<file path="src/rtl/assume_example_pkg.sv">
// Shared constants and helpers for the a |-> ##[MIN_DLY:MAX_DLY] b checker.
package assume_example_pkg;

  localparam int DEFAULT_MIN_DLY = 1;
  localparam int DEFAULT_MAX_DLY = 3;
  localparam int MAX_DLY_LIMIT   = 16;

  // Bit k (1-based) is set when an attempt of age k may be satisfied by b.
  function automatic logic [MAX_DLY_LIMIT:1] window_mask(input int min_dly, input int max_dly);
    logic [MAX_DLY_LIMIT:1] m;
    m = {MAX_DLY_LIMIT{1'b0}};
    for (int k = 1; k <= MAX_DLY_LIMIT; k++) begin
      if ((k >= min_dly) && (k <= max_dly)) begin
        m[k] = 1'b1;
      end else begin
        m[k] = 1'b0;
      end
    end
    return m;
  endfunction

endpackage

</file>
<file path="src/rtl/assume_example_window_tracker.sv">
// Pending-attempt shift vector: bit k marks an unresolved attempt started k edges ago.
module assume_example_window_tracker
  import assume_example_pkg::*;
#(
  parameter int MIN_DLY = DEFAULT_MIN_DLY,
  parameter int MAX_DLY = DEFAULT_MAX_DLY
) (
  input  logic clk,
  input  logic rst,
  input  logic a,
  input  logic b,
  output logic hit,
  output logic expire,
  output logic any_pending
);

  localparam logic [MAX_DLY_LIMIT:1] WIN_FULL = window_mask(MIN_DLY, MAX_DLY);
  localparam logic [MAX_DLY:1]       WIN_MASK = WIN_FULL[MAX_DLY:1];
  // With a zero minimum delay, an attempt can pass on the very edge it starts.
  localparam logic                   ZERO_WIN = (MIN_DLY == 0) ? 1'b1 : 1'b0;

  logic [MAX_DLY:1] pend_r;
  logic [MAX_DLY:1] pend_next_s;
  logic             start_s;
  logic             hit_s;
  logic             expire_s;

  // Resolve in-window attempts, age the survivors and admit a new attempt.
  always_comb begin
    pend_next_s = {MAX_DLY{1'b0}};
    start_s     = a & ~(ZERO_WIN & b);
    hit_s       = b & ((|(pend_r & WIN_MASK)) | (ZERO_WIN & a));
    expire_s    = pend_r[MAX_DLY] & ~b;
    pend_next_s[1] = start_s;
    for (int k = 2; k <= MAX_DLY; k++) begin
      pend_next_s[k] = pend_r[k-1] & ~(b & WIN_MASK[k-1]);
    end
  end

  // Pending vector register; reset discards every outstanding attempt.
  always_ff @(posedge clk or posedge rst) begin
    if (rst) begin
      pend_r <= {MAX_DLY{1'b0}};
    end else begin
      pend_r <= pend_next_s;
    end
  end

  assign hit         = hit_s;
  assign expire      = expire_s;
  assign any_pending = |pend_next_s;

endmodule

</file>
<file path="config.mk">
export PLATFORM = asap7
export DESIGN_NAME = assume_example_window_tracker
export DESIGN_NICKNAME = d
export VERILOG_FILES = /design/src/rtl/assume_example_pkg.sv /design/src/rtl/assume_example_window_tracker.sv
export SDC_FILE = /design/constraint.sdc
export NUM_CORES = 1
export LEC_CHECK = 0
export BUFFER_PORTS_ARGS = -buffer_cell BUFx2_ASAP7_75t_R
export CAP_MARGIN = 20
export CORE_AREA = 1 1 5.1 5.3
export CORNER = TC
export CTS_CLUSTER_SIZE = 28
export DETAILED_ROUTE_END_ITERATION = 12
export DIE_AREA = 0 0 6.1 6.3
export GPL_TIMING_DRIVEN = 0
export PLACE_DENSITY = 0.39
export SETUP_SLACK_MARGIN = 5.0
export SLEW_MARGIN = 20
export SYNTH_ARGS = -nofsm -noshare
export SYNTH_HDL_FRONTEND = slang
export SYNTH_SLANG_ARGS = --single-unit
</file>
<file path="constraint.sdc">
# times in ps, capacitances in fF
create_clock -name clk -period 280 [get_ports clk]
set_input_delay 14 -clock clk [delete_from_list [all_inputs] [get_ports clk]]
set_output_delay 14 -clock clk [all_outputs]
set_load 0.5 [all_outputs]
</file>
==> impl_metrics.yaml, run 1 <==
synth:
  synthSimpleGateAreaFrac_pct: 18.6
  synth_comb_area_leader: "simple AND/OR/NAND/NOR gates"
  synth-xor-area-share_pct: 0
  ys_ff_latch: 3
  ys_seq_area_share_pct: 60.5
  yosysUniqueCellTypes: 8
  synth_compound_area_share_pct: 10.9
  synthAdderAreaFrac_pct: 0
  syn_area_per_cell_sq_um: 0.145
  syn_area_sq_um: 1.88
  yosysWarnings: 1
  synth_cells: 13
floorplanning:
  start_util_pct: 11.5
  fp.dieH_microns: 6.30
  die-area_sq_um: 38.4
  num_rows: 15
  ios: 7
  die_w_microns: 6.10
  core-area_sq_um: 16.4
routing:
  drc: 0
  vias: 155
  drt_iter0_drc: 5
  wl_per_cell_microns: 0.576
  antenna_left: 0
  via_per_inst: 2.63
  routed_wl_microns: 34
  firstDrtPassIters: 2
clock_tree:
  post_cts_resized: 0
  cts.reportedPaths.clkPinSlew_ps: 9
  cts_setup_buffers: 0
  clock-sinks: 3
  cts_root_buffer: "BUFx2"
  clk_latency_ps: 33
  numCtsBuffers: 3
  htreeDepth: 1
  cts_hold_buf: 3
  cts_tree: "done"
  clk_path_buf_depth: 2
global_routing:
  grt_use_total_pct: 1.48
  grt_pass1_vias: 171
  grt_max_degree: 6
  grt_pass1_wl_microns: 63
  grt_overflow: 0
timing:
  hold_violations: 0
  post-route-min-period_ps: 175
  setup_violations: 0
  hold_slack_ps: 1.87
  fin_crit_sh_pct: 62.4
  rsz0062_at_grt: "false"
  worst_slew_pin_slew_ps: 33.7
  slew_headroom_pct: 89.5
  finalClockSkew_ps: 0.978
  fmax_mhz: 5720
  tns_ps: 0
  drv_slew: 0
layout:
  nNetsFinal: 34
  layout-drive-gt1-share_pct: 58.6
  area_growth_pct: 105
  largest_reg_flops: 3
  reg.largest.list: "pend_r (3)"
  num_antenna_cells: 0
  regMostFlops: "pend_r"
  layout_common_cells: "BUFx2 (14), NOR2x1 (3), DFFASRHQNx1 (3), TIEHIx1 (3), INVx1 (2)"
  layout_commonest_cell: "BUFx2"
setup_path:
  critical_path_class: "reg -> out"
  crit_required_ps: 266
  end_kind: "primary output"
  path_max_fanout: 2
  crit_arrival_ps: 161
  critPathLaunchType: "register"
power:
  cellPowerDensity_nw_per_um2: 9130
  p_leak_nw: 2.03
  irDropWorstVdd_v: 0.00145
  power_uw: 35.3
flow_run:
  maxCapViolCount: 0
placed_design:
  port_buffers: 6
  routabilityCongestion: 0.457
  dp_hpwl_microns: 29.7
outcome:
  status: "finished clean"
hold_path:
  hold_path.class: "in -> reg"
[final timing paths]
path | start | end | slack [ps] | cells past startpoint
worst max-delay path | pend_r[2] | hit | 105 | 3
worst min-delay path | a | pend_r[1] | 2 | 2
worst max register to register | pend_r[1] | pend_r[2] | 180 | 1
worst min register to register | pend_r[1] | pend_r[2] | 56 | 1
max in group asynchronous | rst | pend_r[1] | 250 | 4
min in group asynchronous | rst | pend_r[3] | 16 | 4
[layout make-up]
type | instances | area [sq um]
fillers | 86 | 12.5
flip-flops and latches | 3 | 1.14
well taps | 30 | 0.875
repair buffers | 10 | 0.729
multi-input cells | 6 | 0.554
clock buffers | 4 | 0.292
inverters | 3 | 0.146
tie cells | 3 | 0.131
[metal layers]
layer  wire, microns  share of wire (%)  GRT usage [%]  vias up
M3                12                 35           1.95       10
M4                 4                 12           1.49        4
M6                 0                  0              0        0
M2                14                 41           2.77       76
M1                 -                  -              -       65
M7                 0                  0              0        -
M5                 3                8.8           1.41        0
[logic make-up after synthesis]
group                  after synthesis
other                                1
DFF                                  3
buffers and inverters                3
and+or+nand+nor                      4
AOI/OAI and AO/OA                    2
[report_power, final]
group	switching, mW	internal (mW)
Combinational	0.00206	0.00272
Sequential	0.000487	0.00961
Clock	0.00619	0.0142
[metrics by stage]
stage	cell area [sq um]	setup WS [ps]	util [%]	cells
3_3_place_gp	3.28	143	20.0	51
2_1_floorplan	1.97	162	-	15
5_1_grt	3.86	97.9	23.6	59
4_1_cts	3.79	104	23.1	58
3_5_place_dp	3.28	141	20.0	51
6_report	3.86	105	23.6	59
[worst max-delay path, cell delays in order, from the launching register on]
cell         delay (ps)
DFFASRHQNx1          64
NAND2x1              22
OA21x2               24
BUFx2                17
[Yosys cell counts]
master       n  share of area (%)
AO21x2       1                5.4
DFFASRHQNx1  3                 60
INVx1        2                4.7
INVx2        1                3.1
NAND2x1      1                4.7
NOR2x1       3                 14
OA21x2       1                5.4
TIEHIx1      1                2.3
(Power assumes the default switching activity.)
==> run 2: changes to the inputs <==
- clock period: 280 -> 170 ps (I/O delays scaled with it)
==> run 2 against run 1 <==
Net effect:
- non-clock buffer count is 3 higher
- worst setup slack worse by 99 ps
- combinational power is 110% higher
- clock-buffer cell count stayed put
- total power is 70% higher
- highest routed layer unchanged
- cell area is 7.2% higher
- sequential power is 63% higher
- largest power group unchanged
- utilization is 1.7 points higher
- register-to-register slack worse by 130 ps
==> impl_metrics.yaml, run 2 (synthesized netlist as in run 1, its figures left out) <==
layout:
  area_growth_pct: 120
  reg.largest.list: "pend_r (3)"
  layout_commonest_cell: "BUFx2"
  layout_common_cells: "BUFx2 (13), BUFx3 (4), NOR2x1 (3), DFFASRHQNx1 (3), TIEHIx1 (3)"
  nNetsFinal: 37
  regMostFlops: "pend_r"
  largest_reg_flops: 3
  utilization_pct: 25.2
  fin_area_sq_um: 4.14
  layout-drive-gt1-share_pct: 62.5
  num_antenna_cells: 0
  fillers: 86
timing:
  post-route-min-period_ps: 164
  slew_headroom_pct: 90.3
  fmax_mhz: 6090
  rsz0062_at_grt: "true"
  timing.final.ws_setup_ps: 5.86
  hold_slack_ps: 10.0
  worst_slew_pin_slew_ps: 31.2
  setup_violations: 0
  hold_violations: 0
  finalClockSkew_ps: 0.943
  drv_slew: 0
  fin_crit_sh_pct: 96.6
  tns_ps: 0
global_routing:
  grt_use_total_pct: 1.50
  grt_overflow: 0
  grt_max_degree: 6
  grt_pass1_wl_microns: 66
  grt_pass1_vias: 185
routing:
  via_per_inst: 2.84
  dr_wl_m3_microns: 12
  m4WireLength_microns: 5
  m2_length_microns: 15
  wl_per_cell_microns: 0.597
  drt_iter0_drc: 0
  antenna_left: 0
  routed_wl_microns: 37
  firstDrtPassIters: 1
  vias: 176
  drc: 0
placed_design:
  post_dp_cell_area_sq_um: 3.28
  port_buffers: 6
  dp_slack_ps: 36.2
  routabilityCongestion: 0.457
  dp_hpwl_microns: 29.7
clock_tree:
  cts.reportedPaths.clkPinSlew_ps: 9
  clock-sinks: 3
  cts_root_buffer: "BUFx2"
  clk_path_buf_depth: 2
  cts_tree: "done"
  numCtsBuffers: 3
  htreeDepth: 1
  clk_latency_ps: 33
setup_path:
  startpoint: "pend_r[1]"
  rrSetupSlack_ps: 55
  crit_required_ps: 162
  end_kind: "primary output"
  r2r_cells: 2
  critical_path_class: "reg -> out"
  r2r_start: "pend_r[2]"
  timing.rr.end: "pend_r[3]"
  critPathLaunchType: "register"
  crit_arrival_ps: 156
  path_max_fanout: 2
floorplanning:
  core-area_sq_um: 16.4
  die-area_sq_um: 38.4
  die_w_microns: 6.10
  ios: 7
  start_util_pct: 11.5
  fp.dieH_microns: 6.30
  num_rows: 15
hold_path:
  hold_path.class: "in -> reg"
  hold_end: "pend_r[3]"
  hold_start: "b"
  hold_path_depth: 3
power:
  cellPowerDensity_nw_per_um2: 14500
  p_leak_nw: 2.40
  irDropWorstVdd_v: 0.00258
flow_run:
  maxCapViolCount: 0
outcome:
  status: "finished clean"
==> run 2: changes by cell type in the layout (fill, tap and decap cells not counted) <==
cell | before | now
BUFx2 | 14 | 13
BUFx3 | 0 | 4
==> run 2: cell type report <==
type	instances	area [sq um]	area share [%]
sequential	3	1.14	27.5
timing repair buffer	13	1.01	24.3
tap	30	0.875	21.1
multi-input combinational	6	0.554	13.4
clock buffer	4	0.292	7.04
inverter	3	0.146	3.52
tie	3	0.131	3.17
==> run 2: worst max path at each step <==
| stage | to | depth (start not counted) | slack, ps |
|---|---|---|---|
| 6_report | hit | 3 | 6 |
| 2_1_floorplan | hit | 2 | 58 |
| 3_3_place_gp | hit | 3 | 38 |
| 5_1_grt | hit | 3 | -0.7 |
| 4_1_cts | hit | 3 | 5 |
| 3_5_place_dp | hit | 3 | 36 |
==> run 2: timing repair <==
item                                    CTS  global route
endpoints found under the setup margin    2             2
gates resized for setup                   1             1
hold buffers                              5             0
pin swaps                                 3             0
hold endpoints to repair                  6             0
setup buffers                             2             0
==> run 2: where the power goes <==
part | internal [mW] | switching (mW) | total [mW]
combinational | 0.00599 | 0.00385 | 0.00985
clock | 0.0234 | 0.0101 | 0.0335
sequential | 0.0158 | 0.000697 | 0.0165
total | 0.0452 | 0.0147 | 0.0599
==> run 2: metal layers <==
layer  global-route usage, %  vias to the layer above  share of wire, %
M5                      1.41                        0               8.1
M7                         0                        -                 0
M1                         -                       71                 -
M6                         0                        0                 0
M4                      1.61                        4                14
M2                      2.67                       91                41
M3                      2.03                       10                32
==> run 2: critical path, cell delays in order, from the launching register on <==
cell and delay, ps:
DFFASRHQNx1 61, NAND2x1 21, OA21x2 25, BUFx3 15
==> run 2: through the flow <==
stage	power, mW	cells
finish	0.0599	62
global placement	0.0232	51
CTS	0.0605	62
detailed placement	0.0233	51
global route	0.0632	62
floorplan	0.0199	15
==> run 3: changes to the inputs <==
- CELL_PAD_IN_SITES_DETAIL_PLACEMENT: not set -> 1
- CELL_PAD_IN_SITES_GLOBAL_PLACEMENT: not set -> 1
- PLACE_DENSITY: 0.39 -> 0.44
==> run 3 against run 2 <==
Net effect:
- clock power hardly changed
- routed wire length is 5.4% higher
- maximum frequency is 0.31% higher
- critical endpoint unchanged
- largest cell class unchanged
- largest power group unchanged
==> impl_metrics.yaml, run 3 (synthesized netlist as in run 1, its figures left out) <==
layout:
  layout_common_cells: "BUFx2 (13), BUFx3 (5), NOR2x1 (3), DFFASRHQNx1 (3), TIEHIx1 (3)"
  regMostFlops: "pend_r"
  fin_area_sq_um: 4.23
  area_growth_pct: 125
  largest_reg_flops: 3
  layout_commonest_cell: "BUFx2"
  reg.largest.list: "pend_r (3)"
  nNetsFinal: 38
  layout-drive-gt1-share_pct: 63.6
  final_cell_count_no_fill: 63
  utilization_pct: 25.8
  fillers: 105
  num_antenna_cells: 0
floorplanning:
  ios: 7
  fp.dieH_microns: 6.30
  start_util_pct: 11.5
  core-area_sq_um: 16.4
  die-area_sq_um: 38.4
  num_rows: 15
  die_w_microns: 6.10
clock_tree:
  clock-sinks: 3
  clk_path_buf_depth: 2
  cts.reportedPaths.clkPinSlew_ps: 9
  cts_root_buffer: "BUFx2"
  cts_tree: "done"
  htreeDepth: 1
  clk_latency_ps: 34
  numCtsBuffers: 3
timing:
  finalClockSkew_ps: 1.09
  hold_slack_ps: 9.42
  fin_crit_sh_pct: 96.3
  slew_headroom_pct: 90.5
  drv_slew: 0
  setup_violations: 0
  hold_violations: 0
  fmax_mhz: 6110
  rsz0062_at_grt: "true"
  post-route-min-period_ps: 164
  timing.final.ws_setup_ps: 6.36
  worst_slew_pin_slew_ps: 30.3
routing:
  antenna_left: 0
  via_per_inst: 2.76
  firstDrtPassIters: 2
  wl_per_cell_microns: 0.619
  drt_iter0_drc: 6
  drc: 0
  vias: 174
  routed_wl_microns: 39
setup_path:
  crit_required_ps: 162
  path_max_fanout: 2
  critPathLaunchType: "register"
  startpoint: "pend_r[2]"
  critical_path_class: "reg -> out"
  r2r_start: "pend_r[2]"
  rrSetupSlack_ps: 39
  crit_arrival_ps: 155
  end_kind: "primary output"
global_routing:
  grt_pass1_wl_microns: 72
  grt_use_total_pct: 1.71
  grt_pass1_vias: 201
  grt_max_degree: 5
  grt_overflow: 0
outcome:
  status: "finished clean"
placed_design:
  port_buffers: 6
  dp_hpwl_microns: 28.9
  post_dp_cell_area_sq_um: 3.28
  dp_slack_ps: 37.6
  routabilityCongestion: 0.457
  dp_cells: 51
hold_path:
  hold_path.class: "in -> async"
power:
  irDropWorstVdd_v: 0.00232
  p_leak_nw: 2.54
  cellPowerDensity_nw_per_um2: 14300
flow_run:
  maxCapViolCount: 0
## run 3: cell types whose count changed in the layout (fill, tap and decap cells not counted), sizes merged
cell / change
BUF: +1
## run 3: final timing paths
kind,to,cells past startpoint
setup / recovery,hit,3
hold / removal,pend_r[2],4
setup reg to reg,pend_r[3],3
hold reg to reg,pend_r[2],2
max in group asynchronous,pend_r[3],4
min in group clk,pend_r[3],3
## run 3: metrics by stage
stage                     total power, mW  setup TNS [ps]
after global routing               0.0638         -0.0853
final                              0.0605               0
after floorplan                    0.0199               0
after CTS                          0.0608               0
after global placement             0.0233               0
after detailed placement           0.0233               0
## run 3: cell type report
| cell class | instances | area [sq um] | area share, % |
|---|---|---|---|
| clock buffers | 4 | 0.292 | 6.90 |
| inverters | 3 | 0.146 | 3.45 |
| multi-input cells | 6 | 0.554 | 13.1 |
| flip-flops and latches | 3 | 1.14 | 26.9 |
| well taps | 30 | 0.875 | 20.7 |
| tie cells | 3 | 0.131 | 3.10 |
| repair buffers | 14 | 1.09 | 25.9 |
## run 3: worst max-delay path, cell delays in order (launching register included)
cell,delay (ps)
DFFASRHQNx1,61
NAND2x1,21
OA21x2,24
BUFx3,15
## run 3: repair_timing
action / in CTS / in global routing
gates cloned: 0 / 0
setup buffers: 2 / 1
hold endpoints to repair: 6 / 0
pin swaps: 3 / 1
resized for setup: 1 / 1
endpoints found under the setup margin: 2 / 2
hold buffers: 5 / 0
## run 3: where the power goes
group	total (mW)	leakage, nW	internal [mW]	switching [mW]
Clock	0.0337	0.273	0.0234	0.0103
Sequential	0.0165	0.493	0.0158	0.000678
Combinational	0.0103	1.77	0.00640	0.00394
Total	0.0605	2.54	0.0456	0.0149
## run 3: metal layers
layer / up-vias / share of wire (%) / track usage, % / wire, microns
M2: 84 / 41 / 2.87 / 16
M6: 0 / 0 / 0 / 0
M1: 73 / - / - / -
M4: 5 / 13 / 1.61 / 5
M3: 12 / 36 / 2.44 / 14
M7: - / 0 / 0 / 0
M5: 0 / 7.7 / 1.85 / 3
